--- src/rtl/tlb_pkg.sv ---
// Shared types and constants for the TLB maintenance-op sequencer.
package tlb_pkg;

    localparam int TLBNUM_DEF = 32;
    localparam logic [4:0] INV_OP_MAX = 5'd6;

    typedef enum logic [2:0] {
        NOP  = 3'd0,
        SRCH = 3'd1,
        RD   = 3'd2,
        WR   = 3'd3,
        FILL = 3'd4,
        INV  = 3'd5
    } tlb_op_e;

    typedef enum logic [2:0] {
        ST_IDLE,
        ST_DRAIN,
        ST_ISSUE,
        ST_WAIT,
        ST_DONE
    } tlb_ctrl_state_e;

endpackage

--- src/rtl/tlb_rand_gen.sv ---
// TLBFILL victim index source: wrapping counter, or 5-bit LFSR when TLB_FILL_LFSR_EN is defined.
module tlb_rand_gen #(
    parameter int TLBNUM = 32,
    parameter int IDX_W  = $clog2(TLBNUM)
) (
    input  logic             clk,
    input  logic             reset,
    output logic [IDX_W-1:0] rand_index
);

`ifdef TLB_FILL_LFSR_EN
    if (TLBNUM != 32) begin : g_bad_tlbnum
        $error("tlb_rand_gen: LFSR victim selection needs TLBNUM == 32");
    end

    logic [4:0] lfsr_q;
    logic [4:0] lfsr_d;

    // x^5 + x^3 + 1: all-ones seed keeps the register out of the zero lock-up state
    assign lfsr_d = {lfsr_q[3:0], lfsr_q[4] ^ lfsr_q[2]};

    always_ff @(posedge clk) begin
        if (reset) lfsr_q <= 5'h1F;
        else       lfsr_q <= lfsr_d;
    end

    assign rand_index = IDX_W'(lfsr_q);
`else
    logic [IDX_W-1:0] cnt_q;
    logic [IDX_W-1:0] cnt_d;

    assign cnt_d = (cnt_q == IDX_W'(TLBNUM - 1)) ? '0 : cnt_q + 1'b1;

    always_ff @(posedge clk) begin
        if (reset) cnt_q <= '0;
        else       cnt_q <= cnt_d;
    end

    assign rand_index = cnt_q;
`endif

endmodule

--- src/rtl/tlb_op_ctrl.sv ---
// Drains translations, then strobes one TLB maintenance op and reports completion.
// Optional macro TLB_FILL_LFSR_EN selects LFSR-based TLBFILL index (see tlb_rand_gen).
module tlb_op_ctrl
    import tlb_pkg::*;
#(
    parameter int TLBNUM = TLBNUM_DEF,
    localparam int IDX_W = $clog2(TLBNUM)
) (
    input  logic             clk,
    input  logic             reset,
    input  logic             flush,
    input  logic             op_valid,
    output logic             op_ready,
    input  logic [2:0]       op_code,
    input  logic [4:0]       inv_op,
    input  logic [9:0]       inv_asid,
    input  logic [18:0]      inv_vpn,
    output logic             op_done,
    output logic             op_err,
    input  logic             inst_busy,
    input  logic             data_busy,
    output logic             hold_req,
    output logic             tlbsrch_en,
    output logic             tlb_wen,
    output logic             tlb_fill_en,
    output logic [IDX_W-1:0] rand_index,
    output logic             tlbinv_en,
    output logic [4:0]       tlbinv_op,
    output logic [9:0]       tlbinv_asid,
    output logic [18:0]      tlbinv_vpn,
    input  logic             srch_found,
    input  logic [IDX_W-1:0] srch_index,
    output logic             srch_we,
    output logic             srch_hit,
    output logic [IDX_W-1:0] srch_idx_o,
    output logic             rd_we
);

    tlb_ctrl_state_e state_q, state_d;
    logic [2:0]      op_q;
    logic [4:0]      inv_op_q;
    logic [9:0]      inv_asid_q;
    logic [18:0]     inv_vpn_q;
    logic            inv_bad;
    logic            accept;

    assign accept  = op_valid && (state_q == ST_IDLE);
    assign inv_bad = (op_q == INV) && (inv_op_q > INV_OP_MAX);

    always_ff @(posedge clk) begin
        if (reset) begin
            state_q    <= ST_IDLE;
            op_q       <= NOP;
            inv_op_q   <= '0;
            inv_asid_q <= '0;
            inv_vpn_q  <= '0;
        end else begin
            state_q <= state_d;
            if (accept) begin
                op_q       <= op_code;
                inv_op_q   <= inv_op;
                inv_asid_q <= inv_asid;
                inv_vpn_q  <= inv_vpn;
            end
        end
    end

    always_comb begin
        state_d     = state_q;
        op_ready    = 1'b0;
        hold_req    = 1'b1;
        op_done     = 1'b0;
        op_err      = 1'b0;
        tlbsrch_en  = 1'b0;
        tlb_wen     = 1'b0;
        tlb_fill_en = 1'b0;
        tlbinv_en   = 1'b0;
        rd_we       = 1'b0;
        srch_we     = 1'b0;
        srch_hit    = 1'b0;
        srch_idx_o  = '0;
        case (state_q)
            ST_IDLE: begin
                op_ready = 1'b1;
                hold_req = 1'b0;
                if (op_valid) state_d = ST_DRAIN;
            end
            ST_DRAIN: begin
                // flush wins over a finished drain: nothing has touched the TLB yet
                if (flush)                         state_d = ST_IDLE;
                else if (!inst_busy && !data_busy) state_d = ST_ISSUE;
            end
            ST_ISSUE: begin
                state_d = ST_WAIT;
                case (op_q)
                    SRCH: tlbsrch_en  = 1'b1;
                    RD: begin
                        rd_we   = 1'b1;
                        state_d = ST_DONE;
                    end
                    WR:   tlb_wen     = 1'b1;
                    FILL: tlb_fill_en = 1'b1;
                    INV: begin
                        if (inv_bad) state_d   = ST_DONE;
                        else         tlbinv_en = 1'b1;
                    end
                    default: state_d = ST_DONE;
                endcase
            end
            ST_WAIT: begin
                if (op_q == SRCH) begin
                    srch_we    = 1'b1;
                    srch_hit   = srch_found;
                    srch_idx_o = srch_found ? srch_index : '0;
                end
                state_d = ST_DONE;
            end
            ST_DONE: begin
                op_done = 1'b1;
                op_err  = inv_bad;
                state_d = ST_IDLE;
            end
            default: state_d = ST_IDLE;
        endcase
    end

    assign tlbinv_op   = inv_op_q;
    assign tlbinv_asid = inv_asid_q;
    assign tlbinv_vpn  = inv_vpn_q;

    tlb_rand_gen #(
        .TLBNUM (TLBNUM),
        .IDX_W  (IDX_W)
    ) u_rand_gen (
        .clk        (clk),
        .reset      (reset),
        .rand_index (rand_index)
    );

endmodule

--- config.mk ---
export PLATFORM = asap7
export DESIGN_NAME = tlb_op_ctrl
export DESIGN_NICKNAME = d
export VERILOG_FILES = /design/src/rtl/tlb_pkg.sv /design/src/rtl/tlb_rand_gen.sv /design/src/rtl/tlb_op_ctrl.sv
export SDC_FILE = /design/constraint.sdc
export NUM_CORES = 1
export LEC_CHECK = 0
export ABC_AREA = 1
export BUFFER_PORTS_ARGS = -buffer_cell BUFx2_ASAP7_75t_R
export CAP_MARGIN = 20
export CORE_MARGIN = 0.75
export CORE_UTILIZATION = 44
export CORNER = BC
export DETAILED_ROUTE_END_ITERATION = 10
export MAX_ROUTING_LAYER = M5
export PLACE_DENSITY = 0.86
export SLEW_MARGIN = 20
export SYNTH_ARGS = -nofsm -noshare
export SYNTH_HDL_FRONTEND = slang
export SYNTH_HIERARCHICAL = 1
export SYNTH_MINIMUM_KEEP_SIZE = 0
export SYNTH_SLANG_ARGS = --single-unit
--- constraint.sdc ---
# times in ps, capacitances in fF
create_clock -name clk -period 140 [get_ports clk]
set_input_delay 14 -clock clk [delete_from_list [all_inputs] [get_ports clk]]
set_output_delay 14 -clock clk [all_outputs]
set_load 1 [all_outputs]
--- asap7_excerpts/config.mk ---
# Some lines of asap7/config.mk
# The design's config.mk overrides what is set with ?=.
export DONT_USE_CELLS          = *x1p*_ASAP7* *xp*_ASAP7*
export DONT_USE_CELLS          += SDF* ICG*
export MIN_ROUTING_LAYER       ?= M2
export MIN_CLK_ROUTING_LAYER   ?= M4
export MAX_ROUTING_LAYER       ?= M7
--- asap7_excerpts/tech.lef ---
# Some lines of asap7/lef/asap7_tech_1x_201209.lef
LAYER M1
  TYPE ROUTING ;
  DIRECTION VERTICAL ;
  PITCH 0.036 ;
  WIDTH 0.018 ;
END M1
LAYER M2
  TYPE ROUTING ;
  DIRECTION HORIZONTAL ;
  WIDTH 0.018 ;
  PITCH 0.045 0.036 ;
END M2
LAYER M3
  TYPE ROUTING ;
  DIRECTION VERTICAL ;
  PITCH 0.036 ;
  WIDTH 0.018 ;
END M3
LAYER M4
  TYPE ROUTING ;
  DIRECTION HORIZONTAL ;
  PITCH 0.048 ;
  WIDTH 0.024 ;
END M4
LAYER M5
  TYPE ROUTING ;
  DIRECTION VERTICAL ;
  PITCH 0.048 ;
  WIDTH 0.024 ;
END M5
LAYER M6
  TYPE ROUTING ;
  DIRECTION HORIZONTAL ;
  PITCH 0.064 ;
  WIDTH 0.032 ;
END M6
LAYER M7
  TYPE ROUTING ;
  DIRECTION VERTICAL ;
  PITCH 0.064 ;
  WIDTH 0.032 ;
  TYPE ROUTING ;
  DIRECTION VERTICAL ;
END M7
# Some lines of asap7/lef/asap7sc7p5t_28_R_1x_220121a.lef
SITE asap7sc7p5t
  CLASS CORE ;
  SIZE 0.054 BY 0.270 ;
END asap7sc7p5t
--- asap7_excerpts/setRC.tcl ---
# Some lines of asap7/setRC.tcl
# kohm/um and fF/um, for estimates until the routed wires are extracted.
set_layer_rc -layer M2 -resistance 4.62311E-02 -capacitance 1.84542E-01
set_layer_rc -layer M3 -resistance 3.63251E-02 -capacitance 1.53955E-01
set_layer_rc -layer M4 -resistance 2.03083E-02 -capacitance 1.89434E-01
set_layer_rc -layer M5 -resistance 1.93005E-02 -capacitance 1.71593E-01
set_layer_rc -layer M6 -resistance 1.18619E-02 -capacitance 1.76146E-01
set_layer_rc -layer M7 -resistance 1.25311E-02 -capacitance 1.47030E-01
set_wire_rc -signal -resistance 3.23151E-02 -capacitance 1.73323E-01
set_wire_rc -clock -resistance 5.13971E-02 -capacitance 1.44549E-01
--- asap7_excerpts/cells.lib ---
/* An excerpt, not the whole library; the values are those that the flow read. Cells: for some kinds
   of gate, the type with the most total area after synthesis of run 1. It also covers part of the
   worst setup path after layout of run 1. Delay tables are given for some arcs of that path, cut to
   the rows and columns near its slews and loads. Units and nominal conditions, the same in each
   file, are given once. Everything else is left out. */
/* asap7/lib/NLDM/asap7sc7p5t_AO_RVT_FF_nldm_211120.lib.gz */
library (asap7sc7p5t_AO_RVT_FF_nldm_211120) {
  delay_model : table_lookup;
  capacitive_load_unit (1,ff);
  leakage_power_unit : "1pW";
  time_unit : "1ps";
  voltage_unit : "1V";
  nom_temperature : 0;
  nom_voltage : 0.77;
  operating_conditions (PVT_0P77V_0C) {
    process : 1;
    temperature : 0;
    voltage : 0.77;
  }
  cell (AOI21x1_ASAP7_75t_R) {
    area : 0.11664;
    leakage_power () {
      value : 80.7926;
    }
    pin (Y) {
      direction : output;
      function : "(!A1 * !B) + (!A2 * !B)";
      max_capacitance : 23.04;
    }
    pin (A1) {
      direction : input;
      capacitance : 1.23979;
    }
    pin (A2) {
      direction : input;
      capacitance : 1.08977;
    }
    pin (B) {
      direction : input;
      capacitance : 1.24162;
    }
  }
}
/* asap7/lib/NLDM/asap7sc7p5t_INVBUF_RVT_FF_nldm_220122.lib.gz */
library (asap7sc7p5t_INVBUF_RVT_FF_nldm_211120) {
  lu_table_template (delay_template_7x7_x1) {
    variable_1 : input_net_transition;
    variable_2 : total_output_net_capacitance;
  }
  cell (BUFx3_ASAP7_75t_R) {
    area : 0.08748;
    pin (Y) {
      direction : output;
      function : "A";
      max_capacitance : 92.16;
      timing () {
        related_pin : "A";
        timing_sense : positive_unate;
        timing_type : combinational;
        cell_rise (delay_template_7x7_x1) {
          index_1 ("5, 10");
          index_2 ("1.44, 2.88");
          values ( \
            "11.5991, 13.2707", \
            "13.1278, 14.7776" \
          );
        }
      }
    }
    pin (A) {
      direction : input;
      capacitance : 0.693513;
    }
  }
  cell (INVx1_ASAP7_75t_R) {
    area : 0.04374;
    pin (Y) {
      direction : output;
      function : "!A";
      max_capacitance : 46.08;
      timing () {
        related_pin : "A";
        timing_sense : negative_unate;
        timing_type : combinational;
        cell_fall (delay_template_7x7_x1) {
          index_1 ("20, 40");
          index_2 ("1.44, 2.88");
          values ( \
            "10.1602, 14.3589", \
            "13.0167, 18.6943" \
          );
        }
      }
    }
    pin (A) {
      direction : input;
      capacitance : 0.683716;
    }
  }
}
/* asap7/lib/NLDM/asap7sc7p5t_OA_RVT_FF_nldm_211120.lib.gz */
library (asap7sc7p5t_OA_RVT_FF_nldm_211120) {
  cell (OA21x2_ASAP7_75t_R) {
    area : 0.10206;
    leakage_power () {
      value : 118.393;
    }
    pin (Y) {
      direction : output;
      function : "(A1 * B) + (A2 * B)";
      max_capacitance : 92.16;
    }
    pin (A1) {
      direction : input;
      capacitance : 0.618357;
    }
    pin (A2) {
      direction : input;
      capacitance : 0.64849;
    }
    pin (B) {
      direction : input;
      capacitance : 0.636321;
    }
  }
}
/* asap7/lib/NLDM/asap7sc7p5t_SIMPLE_RVT_FF_nldm_211120.lib.gz */
library (asap7sc7p5t_SIMPLE_RVT_FF_nldm_250407) {
  lu_table_template (delay_template_7x7) {
    variable_1 : input_net_transition;
    variable_2 : total_output_net_capacitance;
  }
  cell (AND2x2_ASAP7_75t_R) {
    area : 0.08748;
    pin (Y) {
      direction : output;
      function : "(A * B)";
      max_capacitance : 92.16;
      timing () {
        related_pin : "A";
        timing_sense : positive_unate;
        timing_type : combinational;
        cell_rise (delay_template_7x7) {
          index_1 ("5, 10, 20");
          index_2 ("1.44, 2.88");
          values ( \
            "14.6598, 17.17", \
            "15.6383, 18.1461", \
            "17.3846, 19.9057" \
          );
        }
      }
    }
    pin (A) {
      direction : input;
      capacitance : 0.565527;
    }
    pin (B) {
      direction : input;
      capacitance : 0.577011;
    }
  }
  cell (AND2x4_ASAP7_75t_R) {
    area : 0.1458;
    pin (Y) {
      direction : output;
      function : "(A * B)";
      max_capacitance : 184.32;
      timing () {
        related_pin : "A";
        timing_sense : positive_unate;
        timing_type : combinational;
        cell_rise (delay_template_7x7) {
          index_1 ("10, 20");
          index_2 ("2.88, 5.76");
          values ( \
            "15.1338, 17.6328", \
            "16.8354, 19.3491" \
          );
        }
      }
    }
    pin (A) {
      direction : input;
      capacitance : 1.12829;
    }
    pin (B) {
      direction : input;
      capacitance : 1.0873;
    }
  }
  cell (AND3x1_ASAP7_75t_R) {
    area : 0.08748;
    pin (Y) {
      direction : output;
      function : "(A * B * C)";
      max_capacitance : 46.08;
      timing () {
        related_pin : "A";
        timing_sense : positive_unate;
        timing_type : combinational;
        cell_rise (delay_template_7x7) {
          index_1 ("5, 10, 20");
          index_2 ("0.72, 1.44, 2.88");
          values ( \
            "16.0344, 18.6404, 23.0903", \
            "17.3127, 19.9042, 24.3472", \
            "19.8466, 22.4517, 26.9087" \
          );
        }
      }
    }
    pin (A) {
      direction : input;
      capacitance : 0.653322;
    }
    pin (B) {
      direction : input;
      capacitance : 0.612447;
    }
    pin (C) {
      direction : input;
      capacitance : 0.645417;
    }
  }
  cell (NOR2x1_ASAP7_75t_R) {
    area : 0.08748;
    pin (Y) {
      direction : output;
      function : "(!A * !B)";
      max_capacitance : 46.08;
      timing () {
        related_pin : "B";
        timing_sense : negative_unate;
        timing_type : combinational;
        cell_rise (delay_template_7x7) {
          index_1 ("10, 20");
          index_2 ("0.72, 1.44, 2.88");
          values ( \
            "7.35075, 9.4301, 13.2457", \
            "9.11875, 11.9025, 16.3684" \
          );
        }
      }
    }
    pin (A) {
      direction : input;
      capacitance : 1.08944;
    }
    pin (B) {
      direction : input;
      capacitance : 1.10419;
    }
  }
}
/* asap7/lib/NLDM/asap7sc7p5t_SEQ_RVT_FF_nldm_220123.lib */
library (asap7sc7p5t_SEQ_RVT_FF_nldm_220123) {
  lu_table_template (delay_template_7x7) {
    variable_1 : input_net_transition;
    variable_2 : total_output_net_capacitance;
  }
  cell (DFFHQNx1_ASAP7_75t_R) {
    area : 0.2916;
    leakage_power () {
      value : 150.698;
    }
    pin (QN) {
      direction : output;
      function : "IQN";
      max_capacitance : 46.08;
      timing () {
        related_pin : "CLK";
        timing_sense : non_unate;
        timing_type : rising_edge;
        cell_rise (delay_template_7x7) {
          index_1 ("20, 40");
          index_2 ("0.72, 1.44, 2.88");
          values ( \
            "37.8917, 41.225, 46.6707", \
            "41.5975, 44.9369, 50.3807" \
          );
        }
      }
    }
    pin (CLK) {
      direction : input;
      capacitance : 0.52201;
    }
    pin (D) {
      direction : input;
      capacitance : 0.62135;
    }
    ff (IQN,IQNN) {
      clocked_on : "CLK";
      next_state : "!D";
    }
  }
}
# Use of the excerpt's cells after synthesis of run 1
[synth_cell_usage]
columns = ["cell_type", "count", "area_um2"]
rows = [
  ["DFFHQNx1", 45, 13.122],
  ["AOI21x1", 42, 4.899],
  ["OA21x2", 37, 3.776],
  ["INVx1", 50, 2.187],
  ["NOR2x1", 10, 0.875],
  ["AND3x1", 9, 0.787],
  ["AND2x2", 5, 0.437],
  ["BUFx3", 4, 0.350],
  ["types not in the excerpt (17)", 39, 5.147],
  ["total", 241, 31.580],
]

# Worst setup path after layout of run 1, arc by arc
# With extracted wires. A load is pins plus wire; the timer also models wire resistance, so a delay can differ from the table's value at that load.
[layout_launch]
path_type = "reg-to-output"
launch_clk_at_ps = 40.3
[layout_arcs]
columns = ["cell_type", "pins", "edges", "input_wire_delay_ps", "input_transition_ps", "fanout", "output_load_fF", "cell_delay_ps"]
rows = [
  ["DFFHQNx1", "CLK->QN", "rise->rise", 0.0, 30.6, 2, 1.98, 45.2],
  ["INVx1", "A->Y", "rise->fall", 0.2, 20.8, 2, 1.98, 11.8],
  ["NOR2x1", "B->Y", "fall->rise", 0.2, 15.0, 2, 1.59, 11.1],
  ["AND2x2", "A->Y", "rise->rise", 0.1, 15.6, 2, 2.00, 17.5],
  ["AND2x4", "A->Y", "rise->rise", 0.1, 10.3, 7, 5.34, 17.1],
  ["AND3x1", "A->Y", "rise->rise", 0.4, 12.4, 1, 0.77, 18.1],
  ["BUFx3", "A->Y", "rise->rise", 0.1, 9.4, 1, 1.10, 12.5],
]
[layout_capture]
t_arrival_ps = 174.7
required_ps = 126.0
setup_slack_ps = -48.7

==> results_dict.tcl, run 1 <==
set metrics [dict create \
    io_pins 104 \
    grt_pass1_vias 2932 \
    power_frac_comb 0.407 \
    synth_top_area_frac 0.416 \
    p_clk_frac 0.215 \
    pre_cts_ws_ps -13.1 \
    num_rows 31 \
    areaGrowthSynthToFinish_pct 57.6 \
    cp-start-kind "flip-flop" \
    clock_tree.root_cell "BUFx2" \
    syn_inst 241 \
    status "complete, but fails checks" \
    place.gp.congestion 0.606 \
    synth_xor_area_frac 0.0102 \
    synth_comb_area_leader "compound AO/OA/AOI/OAI gates" \
    seq_area_frac_synth 0.416 \
    synth_area_sq_um 31.6 \
    violations "negative setup slack" \
    rsz0062_at_grt "true" \
    worstSetupPathType "flip-flop to output port" \
    detail_route.wl_per_cell_um 1.50 \
    ff2ff_setup_slack_ps -22 \
    min_to "state_q[1]$_SDFFE_PP0P_" \
    crit_path_end_kind "output port" \
    synth-simple-area-share 0.138 \
    crit_buf_inv 2 \
    synthTopCellsByCount "INVx1 (50), DFFHQNx1 (45), AOI21x1 (42)" \
    ys_ff_latch 45 \
    cts_sinks 45 \
    leakagePower_nw 30.2 \
    synth-main-ff-cell "DFFHQNx1" \
    worstPathCellList "INVx1 -> NOR2x1 -> AND2x2 -> AND2x4 -> AND3x1 -> BUFx3" \
    drive_gt1_frac 0.617 \
    slew_headroom 0.870 \
    vdd_drop_max_v 0.0113 \
    finalSetupTns_ps -1406 \
    nNetsFinal 497 \
    cp.depth 6 \
    die_y_um 9.97 \
    hold_path.class "input port to flip-flop" \
    vias 2868 \
    synth_compound_area_frac 0.298 \
    worst_hold_slack_ps 2.33 \
    ys_types 25 \
    cp.required_ps 126 \
    hpwl_um 492 \
    cpLargestDelayFamily "simple AND/OR/NAND/NOR gates" \
    core_area_sq_um 70.5 \
    synthArstFlopShare 0 \
    die_area_sq_um 99.4 \
    htree_levels 2 \
    swShare 0.316 \
    pwr-share-seq 0.378 \
    cts_max_path_buffers 2 \
    rr_worst_depth 6 \
    yosysTopAreaCell "DFFHQNx1" \
    fin_ws_ps -48.7 \
    slowest_stage "DFFHQNx1" \
    grt_pass1_wl_um 1240 \
    critPathMaxStageDelay_ps 45 \
    yosys_warnings 33 \
    routed_wl_um 764 \
    syn-num-nets 290 \
    hold_depth 4 \
    start_util 0.448 \
    yosysMostFrequentCell "INVx1" \
    dp_cells 407 \
    netSwitchingPower_w 0.000601 \
    setup_viol 55 \
    dr.first_iter.drc_count 26 \
    fin_crit_sh 1.35 \
    ys_top_cells_by_area "DFFHQNx1 (42%), AOI21x1 (16%), OA21x2 (12%), INVx1 (6.9%), BUFx12f (3.3%)" \
    ant_nets 0 \
    final_util 0.706 \
    reg2reg_from "state_q[2]$_SDFFE_PP0P_" \
    synthAdderAreaFrac 0 \
    clkLatencyLatePin_ps 40 \
    timing.rr.end "tlbinv_asid[3]$_SDFFE_PP0P_" \
    crit_arrival_ps 175 \
    grt.total_usage 0.125 \
    layout.cells.non_filler 511 \
    clkTransAtPathRegs_ps 31 \
    first_pass_iters 3 \
    tightest_slew_ps 41.7 \
    power.internal_w 0.00130 \
    fillers 353 \
    fmax_mhz 5300 \
    skew_ps 3.10 \
    cts_tree "built" \
    grt_max_degree 21 \
    io_buffers 103 \
    hp-start "op_valid" \
    cts_buffers 5 \
    power.density_nw_per_um2 38100 \
    finalHoldViolCount 0 \
    final.min_clock_period_ps 189 \
    drc 0 \
    syn_avg_cell_area_sq_um 0.131 \
    via_per_inst 5.61 \
    drv_cap 0 \
    drv_slew 0 \
    gr-total-overflow 0 \
    dieWidth_um 9.97 \
    antenna_cells 0 \
    path_max_fanout 7 \
]
==> final cells by class <==
class                           instances  area [sq um]  share of cell area
Sequential cell                        45          13.1               0.264
Multi-Input combinational cell        132          14.7               0.294
Inverter                               51          2.26              0.0454
Clock buffer                            8          1.27              0.0255
Tap cell                               62          1.81              0.0363
Timing Repair Buffer                  213          16.7               0.335
==> cells by family (layout without fill, tap and decap cells) <==
| group | Yosys count | in the layout |
|---|---|---|
| compound gates | 85 | 85 |
| xor+xnor | 2 | 2 |
| buf+inv | 66 | 272 |
| flops | 45 | 45 |
| simple gates | 43 | 45 |
==> how the worst max path moves through the flow <==
stage | from | to | slack [ps]
floorplan | state_q[0]$_SDFFE_PP0P_ | tlbinv_asid[4]$_SDFFE_PP0P_ | -18
finish | state_q[2]$_SDFFE_PP0P_ | srch_idx_o[0] | -49
CTS | state_q[2]$_SDFFE_PP0P_ | srch_idx_o[4] | -46
global route | state_q[2]$_SDFFE_PP0P_ | srch_hit | -57
global placement | state_q[0]$_SDFFE_PP0P_ | tlbinv_vpn[15]$_SDFFE_PP0P_ | -11
detailed placement | state_q[0]$_SDFFE_PP0P_ | tlbinv_vpn[1]$_SDFFE_PP0P_ | -13
==> metrics by stage <==
step,total power (W),cell area (sq um)
detailed placement,0.00136,40.4
global route,0.00195,49.8
global placement,0.00135,40.4
CTS,0.00188,49.1
floorplan,0.00122,31.6
finish,0.00190,49.8
==> worst register-to-register path, stage delays in order, from the launching register on <==
cell and delay, ps:
DFFHQNx1 45, BUFx3 16, AND3x2 30, NAND2x2 16
BUFx6f 20, AOI21x1 11, OA21x2 18
==> sequential cells by signal (all words and copies together), names as in the netlist <==
register,count
op_q,3
state_q,3
u_rand_gen/rand_index,5
tlbinv_vpn,19
tlbinv_op,5
tlbinv_asid,10
==> per-layer routing <==
layer,part of all wire,wire length (um),track usage
M2,0.34,262,0.180
M3,0.53,402,0.218
M4,0.081,62,0.0358
M5,0.048,37,0.0318
M6,0,0,-
M7,0,0,-
==> layout by cell type, fill, tap and decap left out, types with 2 or more instances in the layout <==
cell type / synthesis / routed
NOR2x1: 10 / 10
AND4x1: 3 / 3
AOI21x1: 42 / 42
DFFHQNx1: 45 / 45
NAND2x2: 2 / 3
INVx2: 1 / 2
OAI21x1: 4 / 4
BUFx6f: 2 / 9
BUFx3: 4 / 32
BUFx12: 0 / 2
AND3x1: 9 / 7
NAND3x1: 3 / 2
BUFx2: 3 / 177
OA21x2: 37 / 37
NAND2x1: 7 / 8
AND2x2: 5 / 4
AND3x2: 0 / 2
INVx1: 50 / 49
==> what timing repair did <==
action | 4_1_cts | 5_1_grt
setup buffers | 6 | 7
resized for setup | 26 | 1
endpoints found under the setup margin | 53 | 58
hold buffers | 75 | 0
hold endpoints to repair | 37 | 0
pin swaps | 6 | 9
gates cloned | 9 | 0
==> power by group through the flow <==
stage | Sequential, W | Clock [W] | Combinational, W
after detailed placement | 0.000738 | 0 | 0.000621
after CTS | 0.000719 | 0.000408 | 0.000753
after global placement | 0.000737 | 0 | 0.000612
final | 0.000718 | 0.000407 | 0.000772
after floorplan | 0.000733 | 0 | 0.000486
after global routing | 0.000725 | 0.000420 | 0.000807
Note: power is estimated with default switching activity, not from simulation.
==> run 2: changes to the inputs <==
--- a/config.mk
+++ b/config.mk
@@ -14,6 +14,7 @@
 export DETAILED_ROUTE_END_ITERATION = 10
 export MAX_ROUTING_LAYER = M5
 export PLACE_DENSITY = 0.86
+export REMOVE_ABC_BUFFERS = 1
 export SLEW_MARGIN = 20
 export SYNTH_ARGS = -nofsm -noshare
 export SYNTH_HDL_FRONTEND = slang
==> run 2 against run 1 <==
The run still ends with negative setup slack unresolved. First-iteration DRC count fell by 23%. Cell count rose by 1.6%. Critical path type unchanged. Sequential cell count did not move. Combinational power barely moved. Highest routed layer unchanged. Via count fell by 1.2%. Count of clock-buffer cells in the layout fell by 1. Global-route usage fell by 0.54 points. Hold slack improved by 5.9 ps. Critical path depth did not move. Sequential power barely moved. Largest cell class unchanged. Utilization rose by 0.43 points. Largest power group unchanged. Wire length fell by 3.4%.
==> results_dict.tcl, run 2 (same netlist as run 1, synthesis figures left out) <==
set metrics [dict create \
    status "complete, but fails checks" \
    violations "negative setup slack" \
    hpwl_um 501 \
    vias 2833 \
    routed_wl_um 738 \
    die_y_um 9.97 \
    critPathMaxStageDelay_ps 42 \
    leakagePower_nw 30.8 \
    drive_gt1_frac 0.630 \
    core_area_sq_um 70.5 \
    grt.total_usage 0.120 \
    clkLatencyLatePin_ps 41 \
    cp.required_ps 126 \
    power.density_nw_per_um2 36400 \
    crit_path_end_kind "output port" \
    place.gp.congestion 0.627 \
    via_per_inst 5.46 \
    io_buffers 103 \
    finalHoldViolCount 0 \
    io_pins 104 \
    num_rows 31 \
    setup_viol 56 \
    fillers 351 \
    ant_nets 0 \
    largest_register_ffs 19 \
    fin_crit_sh 1.33 \
    final_util 0.710 \
    rsz0062_at_grt "true" \
    drv_cap 0 \
    start_util 0.448 \
    fmax_mhz 5370 \
    grt_pass1_wl_um 1210 \
    die_area_sq_um 99.4 \
    drc 0 \
    worstPathCellList "BUFx3 -> NOR2x2 -> AND2x4 -> AND2x4 -> AND3x1 -> BUFx3" \
    slew_headroom 0.871 \
    clock_tree.root_cell "BUFx2" \
    cpLargestDelayFamily "simple AND/OR/NAND/NOR gates" \
    crit_buf_inv 2 \
    fin_ws_ps -46.3 \
    cp-start-kind "flip-flop" \
    grt_max_degree 22 \
    slowest_stage "DFFHQNx1" \
    hp-start "inv_asid[5]" \
    dr.first_iter.drc_count 20 \
    htree_levels 2 \
    nNetsFinal 505 \
    mostFrequentLayoutCell "BUFx2" \
    first_pass_iters 3 \
    areaGrowthSynthToFinish_pct 58.5 \
    gr-total-overflow 0 \
    reg2reg_from "state_q[2]$_SDFFE_PP0P_" \
    dieWidth_um 9.97 \
    worstSetupPathType "flip-flop to output port" \
    layout_common_cells "BUFx2 (175), INVx1 (47), BUFx3 (46)" \
    cts_buffers 5 \
    cts_tree "built" \
    vdd_drop_max_v 0.0129 \
    hold_path.class "input port to flip-flop" \
    cts_max_path_buffers 2 \
    skew_ps 4.29 \
    detail_route.wl_per_cell_um 1.42 \
    crit_arrival_ps 172 \
    cts_sinks 45 \
    drv_slew 0 \
    finalSetupTns_ps -1591 \
    clkTransAtPathRegs_ps 32 \
    final.min_clock_period_ps 186 \
    critPathLaunch "state_q[0]$_SDFFE_PP0P_" \
    tightest_slew_ps 41.2 \
    grt_pass1_vias 2915 \
    antenna_cells 0 \
    path_max_fanout 7 \
    worst_hold_slack_ps 8.24 \
]
[run 2: cell count changes in the layout (fill, tap and decap cells not counted), moves of 2 or more]
cell    delta
BUFx3     +14
BUFx12     -2
BUFx2      -2
BUFx6f     -2
INVx1      -2
INVx3      +2
[run 2: tightest hold or removal path, cell delays in order]
cell	delay (ps)
BUFx2	10
BUFx2	12
BUFx2	12
OA21x2	16
[run 2: final cells by class]
| cell class | instances | area, sq um | area share |
|---|---|---|---|
| clock buffer | 7 | 0.919 | 0.0183 |
| multi-input combinational | 130 | 14.4 | 0.287 |
| tap | 62 | 1.81 | 0.0361 |
| sequential | 45 | 13.1 | 0.262 |
| clock inverter | 1 | 0.0729 | 0.00146 |
| inverter | 51 | 2.30 | 0.0460 |
| timing repair buffer | 223 | 17.4 | 0.348 |
[run 2: power by group]
| group | switching, W | internal, W |
|---|---|---|
| sequential | 0.0000800 | 0.000638 |
| clock | 0.000166 | 0.000165 |
| combinational | 0.000349 | 0.000423 |
| total | 0.000595 | 0.00123 |
[run 2: path summary, 6_finish.rpt]
path / end / slack, ps / cells past startpoint
worst min-delay path: tlbinv_asid[5]$_SDFFE_PP0P_ / 8 / 4
worst min register to register: u_rand_gen/rand_index[0]$_SDFF_PP0_ / 45 / 2
worst max register to register: tlbinv_vpn[7]$_SDFFE_PP0P_ / -31 / 6
worst max-delay path: srch_idx_o[2] / -46 / 6
[run 2: layer usage]
layer	up-vias	routed length, um	track usage	part of all wire
M1	1192	-	-	-
M2	1424	258	0.174	0.35
M3	164	372	0.202	0.50
M4	53	67	0.0362	0.091
M5	0	40	0.0339	0.054
M6	0	0	-	0
M7	-	0	-	0
[run 2: per-stage QoR]
step	setup slack (ps)	total power [W]	area, sq um	std cells
floorplan	-78.4	0.00112	29.4	226
global placement	-8.90	0.00138	41.3	418
detailed placement	-10.6	0.00139	41.3	418
CTS	-46.4	0.00180	49.4	514
global route	-55.3	0.00187	50.1	519
finish	-46.3	0.00182	50.1	519
[run 2: timing repair]
item	4_1_cts	5_1_grt
resized for setup	23	6
pin swaps	15	10
setup buffers	9	6
endpoints found under the setup margin	56	58
cloned	4	0
hold endpoints to repair	38	0
hold buffers	76	0
==> run 3: changes to the inputs <==
--- a/config.mk
+++ b/config.mk
@@ -13,7 +13,7 @@
 export CORNER = BC
 export DETAILED_ROUTE_END_ITERATION = 10
 export MAX_ROUTING_LAYER = M5
-export PLACE_DENSITY = 0.86
+export PLACE_DENSITY = 0.81
 export REMOVE_ABC_BUFFERS = 1
 export SLEW_MARGIN = 20
 export SYNTH_ARGS = -nofsm -noshare
==> run 3 against run 2 <==
Die area unchanged. The run still ends with negative setup slack unresolved. Utilization shrank 1.4 points. Clock skew shrank 0.15 ps. Critical endpoint is now srch_idx_o[0]. Cell count fell by 1.2%. Highest routed layer unchanged. Sequential power is essentially flat. Non-clock buffer count down 7. Wire length down 1.8%.
==> results_dict.tcl, run 3 (same netlist as run 1, synthesis figures left out) <==
set metrics [dict create \
    place.gp.congestion 0.648 \
    io_buffers 103 \
    setup_viol 55 \
    slew_headroom 0.859 \
    min_to "state_q[1]$_SDFFE_PP0P_" \
    drv_cap 0 \
    swShare 0.344 \
    gr-total-overflow 0 \
    grt.total_usage 0.122 \
    final_util 0.696 \
    core_area_sq_um 70.5 \
    fmax_mhz 5320 \
    crit_arrival_ps 174 \
    grt_pass1_wl_um 1230 \
    cts_sinks 45 \
    clkLatencyLatePin_ps 41 \
    hold_path.class "input port to flip-flop" \
    netSwitchingPower_w 0.000590 \
    drc 0 \
    ff2ff_setup_slack_ps -27 \
    grt_pass1_vias 2959 \
    p_clk_frac 0.136 \
    clkTransAtPathRegs_ps 29 \
    cp.required_ps 126 \
    layout_common_cells "BUFx2 (174), INVx1 (48), DFFHQNx1 (45)" \
    power_w 0.00171 \
    rr_worst_depth 6 \
    tightest_slew_ps 45.1 \
    layout.cells.non_filler 513 \
    hold_depth 4 \
    clock_tree.root_cell "BUFx2" \
    worstPathCellList "BUFx3 -> NOR2x2 -> AND2x4 -> AND2x4 -> AND3x1 -> BUFx3" \
    die_y_um 9.97 \
    hp-start "op_valid" \
    vias 2797 \
    start_util 0.448 \
    detail_route.wl_per_cell_um 1.41 \
    grt_max_degree 20 \
    routed_wl_um 725 \
    seq_area_sq_um 13.1 \
    timing.rr.end "tlbinv_vpn[13]$_SDFFE_PP0P_" \
    skew_ps 4.14 \
    largest_register_ffs 19 \
    dr.first_iter.drc_count 16 \
    cts_tree "built" \
    cts_max_path_buffers 2 \
    first_pass_iters 4 \
    cts_buffers 5 \
    violations "negative setup slack" \
    drv_slew 0 \
    hpwl_um 473 \
    final_area_sq_um 49.1 \
    finalHoldViolCount 0 \
    dp_cells 413 \
    status "complete, but fails checks" \
    num_rows 31 \
    reg2reg_from "state_q[1]$_SDFFE_PP0P_" \
    io_pins 104 \
    placed_area_sq_um 40.9 \
    leakagePower_nw 29.6 \
    fillers 382 \
    slowest_stage "DFFHQNx1" \
    ant_nets 0 \
    worstSetupPathType "flip-flop to output port" \
    fin_crit_sh 1.34 \
    power.internal_w 0.00112 \
    via_per_inst 5.45 \
    drive_gt1_frac 0.619 \
    critPathMaxStageDelay_ps 42 \
    die_area_sq_um 99.4 \
    rsz0062_at_grt "true" \
    power.density_nw_per_um2 34900 \
    pwr-share-seq 0.419 \
    path_max_fanout 7 \
    areaGrowthSynthToFinish_pct 55.5 \
    antenna_cells 0 \
    nNetsFinal 499 \
    htree_levels 2 \
    multi_input_area_sq_um 14.4 \
    final.min_clock_period_ps 188 \
    fin_ws_ps -48.1 \
    power_frac_comb 0.445 \
    vdd_drop_max_v 0.00908 \
    dieWidth_um 9.97 \
    crit_path_end_kind "output port" \
    cp-start-kind "flip-flop" \
    mostFrequentLayoutCell "BUFx2" \
]
## run 3: stage by stage
step | setup slack (ps) | hold slack (ps) | setup TNS (ps)
5_1_grt | -54.8 | 3.78 | -1760
4_1_cts | -48.3 | 1.82 | -1408
3_5_place_dp | -10.7 | 31.2 | -350
2_1_floorplan | -78.4 | 8.73 | -2903
6_report | -48.1 | 3.07 | -1433
3_3_place_gp | -9.62 | 31.1 | -315
## run 3: metal layers
metal,GRT usage,wire length (um)
M2,0.180,251
M3,0.203,364
M4,0.0333,61
M5,0.0361,47
M6,-,0
M7,-,0
## run 3: how the worst max path moves through the flow
stage | startpoint | end | slack [ps] | cells after the start
after floorplan | state_q[0]$_SDFFE_PP0P_ | op_q[0]$_SDFFE_PP0P_ | -78 | 3
after global routing | state_q[0]$_SDFFE_PP0P_ | srch_idx_o[2] | -55 | 6
after detailed placement | state_q[2]$_SDFFE_PP0P_ | tlbinv_op[0]$_SDFFE_PP0P_ | -11 | 5
after CTS | state_q[0]$_SDFFE_PP0P_ | srch_idx_o[2] | -48 | 6
final | state_q[0]$_SDFFE_PP0P_ | srch_idx_o[0] | -48 | 6
after global placement | state_q[2]$_SDFFE_PP0P_ | tlbinv_vpn[10]$_SDFFE_PP0P_ | -10 | 5
## run 3: area by class of cell
class,instances,share of cell area
timing repair buffer,216,0.344
multi-input combinational,131,0.293
sequential,45,0.267
inverter,51,0.0463
tap,62,0.0368
clock buffer,6,0.00891
clock inverter,2,0.00356
## run 3: critical path, delay by kind of cell, from the launching register on
| kind | cells | cell delay [ps] |
|---|---|---|
| buf+inv | 2 | 32 |
| flops | 1 | 42 |
| simple gates | 4 | 59 |
## run 3: timing repair
| action | 4_1_cts | 5_1_grt |
|---|---|---|
| endpoints found under the setup margin | 52 | 58 |
| pin swaps | 6 | 6 |
| hold buffers | 75 | 0 |
| gates cloned | 6 | 0 |
| setup buffers | 9 | 3 |
| resized for setup | 22 | 5 |
| hold endpoints to repair | 37 | 0 |
## run 3: power by group through the flow
stage	clock network [W]	registers, W	logic, W
detailed placement	0	0.000737	0.000633
global route	0.000247	0.000725	0.000800
finish	0.000233	0.000718	0.000762
floorplan	0	0.000737	0.000387
global placement	0	0.000737	0.000626
CTS	0.000236	0.000717	0.000756
